File: src/rtl/toy_pkg.sv
`default_nettype none
//==============================================================================
// toy_pkg : shared widths and types for the TOY fetch path          Rev 1.0
//==============================================================================
package toy_pkg;

  localparam int TOY_ADDR_W = 8;
  localparam int TOY_WORD_W = 16;

  typedef logic [TOY_ADDR_W-1:0] toy_addr_t;
  typedef logic [TOY_WORD_W-1:0] toy_word_t;

  typedef struct packed {
    toy_word_t inst;
    toy_addr_t pc;
  } fetch_ent_t;

  typedef enum logic [1:0] {
    INIT = 2'd0,
    STOP = 2'd1,
    RUN  = 2'd2
  } fetch_state_e;

endpackage
`default_nettype wire

File: src/rtl/toy_fetch_q.sv
`default_nettype none
//==============================================================================
// toy_fetch_q : 2-entry FIFO of fetch entries with flush           Rev 1.0
//==============================================================================
module toy_fetch_q
  import toy_pkg::*;
(
  input  logic       clk_i,
  input  logic       rst_ni,
  input  logic       push_i,
  input  fetch_ent_t push_ent_i,
  input  logic       pop_i,
  input  logic       flush_i,
  output fetch_ent_t head_o,
  output logic [1:0] count_o
);

  fetch_ent_t ent0_q, ent0_d;
  fetch_ent_t ent1_q, ent1_d;
  logic [1:0] count_q, count_d;
  logic       do_pop;

  assign do_pop = pop_i && (count_q != 2'd0);

  always_comb begin
    ent0_d  = ent0_q;
    ent1_d  = ent1_q;
    count_d = count_q;
    if (flush_i) begin
      count_d = 2'd0;
    end else begin
      case ({push_i, do_pop})
        2'b10: begin
          if (count_q == 2'd0) begin
            ent0_d  = push_ent_i;
            count_d = 2'd1;
          end else if (count_q == 2'd1) begin
            ent1_d  = push_ent_i;
            count_d = 2'd2;
          end
        end
        2'b01: begin
          ent0_d  = ent1_q;
          count_d = count_q - 2'd1;
        end
        2'b11: begin
          // Occupancy is unchanged; the new word lands behind whatever remains.
          if (count_q == 2'd1) begin
            ent0_d = push_ent_i;
          end else begin
            ent0_d = ent1_q;
            ent1_d = push_ent_i;
          end
        end
        default: ;
      endcase
    end
  end

  always_ff @(posedge clk_i) begin
    if (!rst_ni) begin
      ent0_q  <= '0;
      ent1_q  <= '0;
      count_q <= 2'd0;
    end else begin
      ent0_q  <= ent0_d;
      ent1_q  <= ent1_d;
      count_q <= count_d;
    end
  end

  assign head_o  = ent0_q;
  assign count_o = count_q;

endmodule
`default_nettype wire

File: src/rtl/toy_fetch.sv
`default_nettype none
//==============================================================================
// toy_fetch : TOY instruction fetch, 2-deep return queue, redirect. Rev 1.0
// Optional same-cycle return bypass when TOY_FETCH_BYPASS_EN is defined.
//==============================================================================
module toy_fetch
  import toy_pkg::*;
#(
  parameter toy_addr_t START_PC  = 8'h10,
  parameter int        INIT_WAIT = 256
) (
  input  logic             clk_i,
  input  logic             rst_ni,
  input  logic             run_i,
  input  logic             redir_val_i,
  input  logic [7:0]       redir_pc_i,
  output logic             mem_val_o,
  output logic [7:0]       mem_addr_o,
  input  logic [15:0]      mem_rdata_i,
  output logic             inst_val_o,
  output logic [15:0]      inst_o,
  output logic [7:0]       inst_pc_o,
  input  logic             inst_rdy_i,
  output logic             busy_o
);

  localparam int               CNT_W    = (INIT_WAIT > 1) ? $clog2(INIT_WAIT) : 1;
  localparam logic [CNT_W-1:0] CNT_LAST = CNT_W'(INIT_WAIT - 1);

  fetch_state_e     state_q;
  logic [CNT_W-1:0] cnt_q;
  toy_addr_t        pc_q;
  toy_addr_t        tag_q;
  logic             inflight_q;

  fetch_ent_t       head;
  fetch_ent_t       ret_ent;
  logic [1:0]       q_count;
  logic             q_empty;
  logic             ret_ok;
  logic             byp;
  logic             pop;
  logic             q_push;
  logic             q_pop;
  logic [2:0]       occ;
  logic             room;

  assign q_empty = (q_count == 2'd0);
  // A return that arrives alongside a redirect belongs to the old path.
  assign ret_ok  = inflight_q && !redir_val_i;
  assign ret_ent = '{inst: mem_rdata_i, pc: tag_q};

`ifdef TOY_FETCH_BYPASS_EN
  assign byp = q_empty && ret_ok;
`else
  assign byp = 1'b0;
`endif

  assign inst_val_o = !redir_val_i && (!q_empty || byp);
  assign inst_o     = byp ? mem_rdata_i : head.inst;
  assign inst_pc_o  = byp ? tag_q       : head.pc;

  assign pop    = inst_val_o && inst_rdy_i;
  assign q_push = ret_ok && !(byp && pop);
  assign q_pop  = pop && !byp;

  assign occ  = {1'b0, q_count} + {2'b00, inflight_q};
  assign room = occ < (3'd2 + {2'b00, pop});

  assign mem_val_o  = (state_q == RUN) && (redir_val_i || room);
  assign mem_addr_o = redir_val_i ? redir_pc_i : pc_q;
  assign busy_o     = (state_q == INIT);

  toy_fetch_q u_q (
    .clk_i      (clk_i),
    .rst_ni     (rst_ni),
    .push_i     (q_push),
    .push_ent_i (ret_ent),
    .pop_i      (q_pop),
    .flush_i    (redir_val_i),
    .head_o     (head),
    .count_o    (q_count)
  );

  always_ff @(posedge clk_i) begin
    if (!rst_ni) begin
      state_q    <= INIT;
      cnt_q      <= '0;
      pc_q       <= START_PC;
      tag_q      <= '0;
      inflight_q <= 1'b0;
    end else begin
      inflight_q <= mem_val_o;
      if (mem_val_o) begin
        tag_q <= mem_addr_o;
        pc_q  <= mem_addr_o + 8'd1;
      end else if (redir_val_i) begin
        pc_q  <= redir_pc_i;
      end
      case (state_q)
        INIT: begin
          cnt_q <= cnt_q + 1'b1;
          if (cnt_q == CNT_LAST) begin
            state_q <= run_i ? RUN : STOP;
          end
        end
        STOP:    if (run_i)  state_q <= RUN;
        RUN:     if (!run_i) state_q <= STOP;
        default: state_q <= INIT;
      endcase
    end
  end

endmodule
`default_nettype wire
File: config.mk
export PLATFORM = asap7
export DESIGN_NAME = toy_fetch
export DESIGN_NICKNAME = d
export VERILOG_FILES = /design/src/rtl/toy_pkg.sv /design/src/rtl/toy_fetch_q.sv /design/src/rtl/toy_fetch.sv
export SDC_FILE = /design/constraint.sdc
export NUM_CORES = 1
export LEC_CHECK = 0
export BUFFER_PORTS_ARGS = -buffer_cell BUFx2_ASAP7_75t_R
export CORE_MARGIN = 1.5
export CORE_UTILIZATION = 60
export CORNER = BC
export DETAILED_ROUTE_END_ITERATION = 10
export GPL_ROUTABILITY_DRIVEN = 0
export PLACE_DENSITY = 0.95
export SETUP_SLACK_MARGIN = 5.0
export SLEW_MARGIN = 20
export SYNTH_ARGS = -nofsm -noshare
export SYNTH_HDL_FRONTEND = slang
export SYNTH_SLANG_ARGS = --single-unit
export TNS_END_PERCENT = 10
File: constraint.sdc
# times in ps, capacitances in fF
create_clock -name clk_i -period 534 [get_ports clk_i]
set_clock_uncertainty 15 [all_clocks]
set_input_delay 53.4 -clock clk_i [delete_from_list [all_inputs] [get_ports clk_i]]
set_output_delay 53.4 -clock clk_i [all_outputs]
set_load 2 [all_outputs]
==> impl_metrics.ini, run 1 <==
[clock_network]
cts_sinks = 77
holdBufCountCts = 0
clk_latency_ps = 48
cts_setup_buffers = 0
cts_buffers = 9
cts_max_level = 3
cts_resized = 0
clock_path_buffers = 2
cts_tree = built
root_buffer = BUFx2
clkSlewWorstSetupHoldPaths_ps = 31

[cells_and_area]
fillCellCount = 411
final_util_pct = 69.5
final_layout_size_suffix_gt1_share_pct = 33.3
final_area_um2 = 60.3
area_delta_synth_final_pct = 11.5
multi_input_comb_area_um2 = 26.5
n_antenna_cell = 0
seq_area_um2 = 22.5
num-nets-final = 477

[power]
power_density_nw_per_um2 = 7340
p_int_uw = 346
p_comb_share_pct = 5.9
swShare_pct = 21.9
pwr-share-clk_pct = 44.5
ir_drop_v = 0.00267
p_sw_uw = 96.9
p_seq_share_pct = 49.5
p_leak_uw = 0.0364

[flow_run]
cap_viol_max_count = 0

[critical_path]
path_max_fanout = 18
worstPathArrival_ps = 244
endpoint_kind = output pin
start_kind = flip-flop
ff2ff_path_depth = 6
cp.required_ps = 466
worst-setup-path-type = reg -> out

[detailed_routing]
m2Wirelength_um = 351
top_layer_used = M5
wl_m3_um = 469
first_pass_iters = 3
drcViolationCount = 0
vias_per_cell = 7.16
wl_m4_um = 83
drt-total-wl_um = 963
drt_iter0_markers = 128
vias = 3732
wire_per_inst_um = 1.85
ant_nets = 0

[synthesis]
syn_area_um2 = 54.1
synth_cells = 405
ys_warn_count = 1
synth_cell_types = 32
synthesis.nets = 434
synthArstFlopShare_pct = 0
synth_top_area_share_pct = 41.5
synth-main-ff-cell = DFFHQNx1
yosys-top-cells-area = DFFHQNx1, OA211x2, NAND2x1
synth-seq-cells = 77
ys_seq_area_share_pct = 41.5
yosysTopAreaCell = DFFHQNx1
syn_avg_cell_area_um2 = 0.134

[sta]
drv_slew = 0
timing.fmax_mhz = 3200
setup_violations = 0
finalWorstSetupSlack_ps = 222
worst_slew_pin_slew_ps = 198
post-route-period-util_pct = 58.5
rsz0062_at_grt = false
relSlewSlack_pct = 38.2
fin_crit_ps = 312
hold_viol = 0
finalSetupTns_ps = 0

[floorplanning]
die_w_um = 12.5
coreArea_um2 = 86.8
die-area_um2 = 156
start_util_pct = 62.4
fp.dieH_um = 12.5
ioPinCount = 64
rows = 34

[grt]
grt_max_degree = 61
grt_pass1_vias = 3466
grt_pass1_wl_um = 1570
grtUsageTotal_pct = 7.72
grt-ovfl-total = 0

[place]
io_buffer_count = 63
dpl_cell_area_um2 = 57.9
dp_hpwl_um = 671
place_ws_ps = 189

[hold_path]
hold_path_class = in -> reg
holdPathStages = 3

[status]
status = completed
==> critical path: stages, from the launching register on <==
cell      delay, ps
DFFHQNx1         65
AOI211x1         21
OR3x1            41
OR2x6            31
INVx4            15
BUFx2            19
==> metrics by stage <==
| stage | power (µW) | hold slack, ps | cells |
|---|---|---|---|
| after global placement | 254 | 27.1 | 505 |
| after detailed placement | 254 | 27.3 | 505 |
| after global routing | 451 | 4.79 | 521 |
| after CTS | 442 | 7.03 | 521 |
| final | 443 | 7.41 | 521 |
| after floorplan | 246 | 25.7 | 405 |
==> cells by family (layout without fill, tap and decap cells) <==
kind of cell / count (synthesis) / in the layout / share of synthesized area [%]
compound gates: 130 / 130 / 28.8
xor+xnor: 4 / 4 / 1.19
simple gates: 112 / 112 / 19.0
flops: 77 / 77 / 41.5
buf+inv: 82 / 130 / 9.54
==> cell usage in the layout (no fill, tap or decap), types with 10 or more instances in the layout <==
cell,netlist,routed
NAND2x1,44,44
AOI221x1,15,15
INVx1,48,48
OA21x2,10,10
BUFx2,16,72
AO21x1,36,36
OR3x1,17,17
NOR2x1,15,15
DFFHQNx1,77,77
AND3x1,13,13
OA211x2,42,42
AOI21x1,16,16
==> routing by layer <==
metal / global-route usage, % / up-vias
M1: - / 1480
M2: 17.1 / 1995
M3: 14.7 / 206
M4: 2.63 / 51
M5: 3.43 / 0
M6: 0 / 0
M7: 0 / -
==> cells in the mapped netlist (2+ instances only) <==
library cell   n
AND2x2         7
AND3x1        13
AND4x1         2
AO21x1        36
AOI211x1       2
AOI21x1       16
AOI221x1      15
BUFx2         16
BUFx3         10
BUFx4f         3
BUFx6f         4
DFFHQNx1      77
INVx1         48
NAND2x1       44
NAND3x1        2
NOR2x1        15
OA211x2       42
OA21x2        10
OAI21x1        5
OR2x2          3
OR3x1         17
OR4x1          6
XNOR2x2        2
XOR2x2         2
==> worst paths after layout <==
path | slack [ps] | startpoint | end
hold reg to reg | 29 | u_q.head_o[17]$_SDFFE_PN0P_ | u_q.head_o[17]$_SDFFE_PN0P_
setup reg to reg | 223 | u_q.count_o[1]$_SDFFE_PP0P_ | u_q.ent1_q[8]$_SDFFE_PN0P_
setup / recovery | 222 | inflight_q$_SDFF_PN0_ | mem_val_o
hold / removal | 7 | mem_rdata_i[1] | u_q.head_o[9]$_SDFFE_PN0P_
==> power groups by stage <==
| stage | combinational [µW] | clock (µW) | sequential (µW) |
|---|---|---|---|
| floorplan | 18.3 | 0 | 228 |
| global placement | 25.9 | 0 | 228 |
| detailed placement | 26.2 | 0 | 228 |
| CTS | 26.3 | 197 | 219 |
| global route | 27.5 | 204 | 219 |
| finish | 26.2 | 197 | 219 |
==> cell type report <==
type / count / share of cell area, %
inverters: 49 / 3.63
clock inverters: 1 / 0.169
multi-input cells: 246 / 43.9
clock buffers: 15 / 3.89
repair buffers: 65 / 7.90
flip-flops and latches: 77 / 37.2
well taps: 68 / 3.29
==> state kept, by name, summed over array words and instances, names as in the netlist <==
register     cells
cnt_q            8
inflight_q       1
pc_q             8
state_q          2
tag_q            8
u_q.count_o      2
u_q.ent1_q      24
u_q.head_o      24
Power figures use the tool's default switching activity.
==> run 2, diff against run 1 <==
--- a/config.mk
+++ b/config.mk
@@ -7,11 +7,11 @@
 export LEC_CHECK = 0
 export BUFFER_PORTS_ARGS = -buffer_cell BUFx2_ASAP7_75t_R
 export CORE_MARGIN = 1.5
-export CORE_UTILIZATION = 60
+export CORE_UTILIZATION = 52
 export CORNER = BC
 export DETAILED_ROUTE_END_ITERATION = 10
 export GPL_ROUTABILITY_DRIVEN = 0
-export PLACE_DENSITY = 0.95
+export PLACE_DENSITY = 0.89
 export SETUP_SLACK_MARGIN = 5.0
 export SLEW_MARGIN = 20
 export SYNTH_ARGS = -nofsm -noshare
==> constraint.sdc (replaced) <==
# times in ps, capacitances in fF
create_clock -name clk_i -period 270 [get_ports clk_i]
set_clock_uncertainty 15 [all_clocks]
set_input_delay 27 -clock clk_i [delete_from_list [all_inputs] [get_ports clk_i]]
set_output_delay 27 -clock clk_i [all_outputs]
set_load 2 [all_outputs]
==> run 2 against run 1 <==
Final area is 5.7% higher. Cell count is 10% higher. Clock-buffer cell count is 2 lower. Highest routed layer unchanged.
==> impl_metrics.ini, run 2 (same netlist as run 1, synthesis figures left out) <==
[status]
status = completed

[floorplanning]
die_w_um = 13.2
ioPinCount = 64
start_util_pct = 53.3
die-area_um2 = 174
rows = 37
coreArea_um2 = 101
fp.dieH_um = 13.2

[hold_path]
hold_path_end = pc_q[1]$_SDFF_PN0_
hp-start = redir_pc_i[1]
holdPathStages = 5
hold_path_class = in -> reg

[place]
numPlacedInstances = 517
place_ws_ps = 39.6
dp_hpwl_um = 670
io_buffer_count = 63

[sta]
setup_violations = 0
timing.fmax_mhz = 3950
drv_slew = 0
relSlewSlack_pct = 70.8
finalWorstSetupSlack_ps = 16.7
holdWs_ps = 2.16
worst_slew_pin_slew_ps = 93.4
hold_viol = 0
post-route-period-util_pct = 93.8
finalSetupTns_ps = 0
fin_crit_ps = 253
rsz0062_at_grt = false

[power]
p_comb_share_pct = 8.2
pwr-share-clk_pct = 37.4
power_density_nw_per_um2 = 12500
p_seq_share_pct = 54.4
p_sw_uw = 197
swShare_pct = 24.7
p_int_uw = 601
ir_drop_v = 0.00415
p_leak_uw = 0.0390

[detailed_routing]
drt-total-wl_um = 992
drcViolationCount = 0
vias_per_cell = 6.75
first_pass_iters = 3
wire_per_inst_um = 1.73
drt_iter0_markers = 124
vias = 3883
ant_nets = 0

[grt]
grtUsageTotal_pct = 7.03
grt_pass1_wl_um = 1680
grt_max_degree = 60
grt_pass1_vias = 3651
grt-ovfl-total = 0

[clock_network]
root_buffer = BUFx2
cts_tree = built
clk_latency_ps = 49
cts_sinks = 77
clkSlewWorstSetupHoldPaths_ps = 28
cts_buffers = 9
clock_path_buffers = 2
cts_max_level = 3

[critical_path]
reg2reg_to = u_q.ent1_q[4]$_SDFFE_PN0P_
worst-setup-path-type = reg -> out
ff2ff_path_depth = 7
ff2ff_setup_slack_ps = 26
path_max_fanout = 18
worstPathArrival_ps = 211
r2r_start = u_q.count_o[1]$_SDFFE_PP0P_
cp.required_ps = 228
endpoint_kind = output pin
start_kind = flip-flop

[cells_and_area]
most-common-layout-cells = BUFx2, DFFHQNx1, INVx1
num-nets-final = 525
n_antenna_cell = 0
layoutNonFillerInstCount = 575
fillCellCount = 488
mostFrequentLayoutCell = BUFx2
area_delta_synth_final_pct = 17.8
final_layout_size_suffix_gt1_share_pct = 40.5

[flow_run]
cap_viol_max_count = 0
-- run 2: final cells by class --
class | count | area, µm² | share of cell area, %
Clock buffer | 13 | 1.47 | 2.31
Sequential cell | 77 | 22.5 | 35.3
Inverter | 49 | 2.19 | 3.43
Clock inverter | 3 | 0.292 | 0.457
Multi-Input combinational cell | 246 | 26.6 | 41.8
Timing Repair Buffer | 113 | 8.53 | 13.4
Tap cell | 74 | 2.16 | 3.39
-- run 2: how the worst max path moves through the flow --
stage,endpoint,cells after the start,start
floorplan,tag_q[5]$_SDFFE_PN0P_,8,inflight_q$_SDFF_PN0_
global placement,pc_q[6]$_SDFF_PN0_,6,inflight_q$_SDFF_PN0_
detailed placement,pc_q[6]$_SDFF_PN0_,6,inflight_q$_SDFF_PN0_
CTS,mem_val_o,5,inflight_q$_SDFF_PN0_
global route,mem_val_o,5,inflight_q$_SDFF_PN0_
finish,mem_val_o,5,inflight_q$_SDFF_PN0_
-- run 2: routing by layer --
metal	track usage, %	vias to the layer above	wire [µm]
M1	-	1575	-
M2	16.2	2085	402
M3	13.6	190	474
M4	2.53	33	88
M5	1.98	0	26
M6	0	0	0
M7	0	-	0
-- run 2: metrics by stage --
step	cell area, µm²	util, %	total power [µW]
after floorplan	54.1	-	487
after global placement	58.7	57.9	503
after global routing	63.7	62.9	816
final	63.7	62.9	798
after detailed placement	58.7	57.9	504
after CTS	63.5	62.6	798
-- run 2: critical path: stages, from the launching register on --
cell      delay (ps)
DFFHQNx2          49
AOI211x1          15
OR3x2             36
OR2x6             26
INVx4             15
BUFx2             19
-- run 2: timing repair --
| item | CTS | global route |
|---|---|---|
| resized for setup | 2 | 2 |
| setup buffers | 4 | 0 |
| endpoints found under the setup margin | 1 | 1 |
| hold buffers | 36 | 2 |
| endpoints found under the hold margin | 35 | 2 |
-- run 2: power by group through the flow --
stage | Clock [µW] | Sequential, µW | Combinational [µW]
after global routing | 314 | 434 | 68.7
final | 299 | 434 | 65.5
after floorplan | 0 | 450 | 36.2
after global placement | 0 | 451 | 52.4
after detailed placement | 0 | 451 | 53.0
after CTS | 300 | 434 | 64.5
==> run 3, diff against run 2 <==
--- a/config.mk
+++ b/config.mk
@@ -5,9 +5,10 @@
 export SDC_FILE = /design/constraint.sdc
 export NUM_CORES = 1
 export LEC_CHECK = 0
+export ABC_AREA = 1
 export BUFFER_PORTS_ARGS = -buffer_cell BUFx2_ASAP7_75t_R
 export CORE_MARGIN = 1.5
-export CORE_UTILIZATION = 52
+export CORE_UTILIZATION = 53
 export CORNER = BC
 export DETAILED_ROUTE_END_ITERATION = 10
 export GPL_ROUTABILITY_DRIVEN = 0
==> run 3 against run 2 <==
Fmax is 3.3% higher. Sequential power hardly changed. Sequential cell count stayed put. Cell count is 23% higher. Synthesized cell count is 31% higher. Via count is 27% higher. Non-clock buffer count is 5 higher. First-iteration DRC count is 62% lower. Critical path type unchanged. Largest power group unchanged.
==> impl_metrics.ini, run 3 <==
[floorplanning]
fp.dieH_um = 14.1
start_util_pct = 54.8
coreArea_um2 = 120
rows = 40
ioPinCount = 64
die-area_um2 = 200
die_w_um = 14.1

[sta]
finalSetupTns_ps = 0
setup_violations = 0
relSlewSlack_pct = 67.2
worst_slew_pin_slew_ps = 105
drv_slew = 0
rsz0062_at_grt = false
timing.fmax_mhz = 4080
finalWorstSetupSlack_ps = 24.8
hold_viol = 0
fin_crit_ps = 245
post-route-period-util_pct = 90.8

[critical_path]
worstPathArrival_ps = 203
worst-setup-path-type = reg -> out
endpoint_kind = output pin
start_kind = flip-flop
path_max_fanout = 5
cp.required_ps = 228

[place]
io_buffer_count = 63
dp_hpwl_um = 877
numPlacedInstances = 655
place_ws_ps = 23.3

[cells_and_area]
layoutNonFillerInstCount = 707
area_delta_synth_final_pct = 14.7
most-common-layout-cells = BUFx2, OA21x2, DFFHQNx1
mostFrequentLayoutCell = BUFx2
fillCellCount = 573
n_antenna_cell = 0
num-nets-final = 652
seq_area_um2 = 22.5
multi_input_comb_area_um2 = 36.9
final_layout_size_suffix_gt1_share_pct = 38.1

[detailed_routing]
first_pass_iters = 4
ant_nets = 0
wire_per_inst_um = 1.83
drcViolationCount = 0
drt_iter0_markers = 47
drt-total-wl_um = 1300
vias = 4934
vias_per_cell = 6.98

[synthesis]
synth_compound_area_share_pct = 38.8
ys_warn_count = 1
synthArstFlopShare_pct = 0
syn_avg_cell_area_um2 = 0.124
synth-seq-cells = 77
yosysTopAreaCell = DFFHQNx1
yosys.area_share.simple_pct = 16.8
synth_cells = 532
synthesis.nets = 561
ys_top_cells_by_count = DFFHQNx1, OA21x2, INVx1
synth-xor-area-share_pct = 0.487
synth_comb_area_leader = compound AO/OA/AOI/OAI gates
ys_seq_area_share_pct = 34.1
synth_top_area_share_pct = 34.1
synth_cell_types = 31
syn_area_um2 = 65.8
yosys-top-cells-area = DFFHQNx1, OA21x2, NAND2x1
synth_fa_ha_area_share_pct = 0
synth-main-ff-cell = DFFHQNx1

[clock_network]
clock_path_buffers = 2
root_buffer = BUFx4
cts_sinks = 77
clkSlewWorstSetupHoldPaths_ps = 18
cts_buffers = 9
cts_tree = built
cts_max_level = 3
cts_resized = 0
clk_latency_ps = 47

[grt]
grt_pass1_wl_um = 2110
grt_max_degree = 49
grt_pass1_vias = 4631
grt-ovfl-total = 0
grtUsageTotal_pct = 8.00

[status]
status = completed

[power]
p_leak_uw = 0.0490
power_density_nw_per_um2 = 10200
power.total_uw = 769
ir_drop_v = 0.00727

[flow_run]
cap_viol_max_count = 0

[hold_path]
hold_path_class = in -> reg
run 3: final cells by class:
| class | count | area share (%) |
|---|---|---|
| Clock buffer | 14 | 1.82 |
| Inverter | 72 | 4.29 |
| Sequential cell | 77 | 29.8 |
| Clock inverter | 1 | 0.0966 |
| Timing Repair Buffer | 118 | 12.1 |
| Tap cell | 80 | 3.09 |
| Multi-Input combinational cell | 345 | 48.9 |
run 3: timing repair:
action,4_1_cts,5_1_grt
endpoints found under the setup margin,1,0
endpoints found under the hold margin,40,1
hold buffers,35,1
setup buffers,1,0
run 3: metrics by stage:
step,utilization [%],hold WS [ps],area [µm²]
floorplan,-,19.7,65.8
global placement,59.4,23.6,71.3
global route,62.8,0.794,75.5
CTS,62.8,0.211,75.4
finish,62.8,1.86,75.5
detailed placement,59.4,24.0,71.3
run 3: cells by family (layout without fill, tap and decap cells):
logic type             count (synthesis)  in the layout
flip-flops                            77             77
XOR/XNOR                               2              2
AND/OR/NAND/NOR                      123            123
AO/OA/AOI/OAI                        220            220
buffers and inverters                110            205
run 3: worst paths after layout:
kind	startpoint	end	slack [ps]	cells past startpoint
worst max-delay path	u_q.count_o[0]$_SDFFE_PP0P_	mem_val_o	25	6
worst max register to register	u_q.count_o[0]$_SDFFE_PP0P_	u_q.ent1_q[6]$_SDFFE_PN0P_	34	6
worst min-delay path	redir_pc_i[7]	pc_q[7]$_SDFF_PN0_	2	5
worst min register to register	tag_q[6]$_SDFFE_PN0P_	tag_q[6]$_SDFFE_PN0P_	24	1
run 3: routing by layer:
metal / wire length (µm) / up-vias / global-route usage (%)
M4: 142 / 31 / 3.37
M2: 483 / 2646 / 17.5
M7: 0 / - / 0
M5: 25 / 0 / 1.53
M3: 644 / 287 / 16.5
M6: 0 / 0 / 0
M1: - / 1970 / -
run 3: critical path, cell delays in order (launching register included):
cell and delay [ps]:
DFFHQNx1 46, AOI21x1 26, NAND2x2 23, AOI21x1 11
OAI21x1 15, INVx2 14, BUFx2 19
run 3: power by group:
part           total [µW]  internal (µW)  switching (µW)
Combinational        76.5           35.2            41.3
Clock                 259            113             145
Sequential            434            432            2.15
Total                 769            581             189
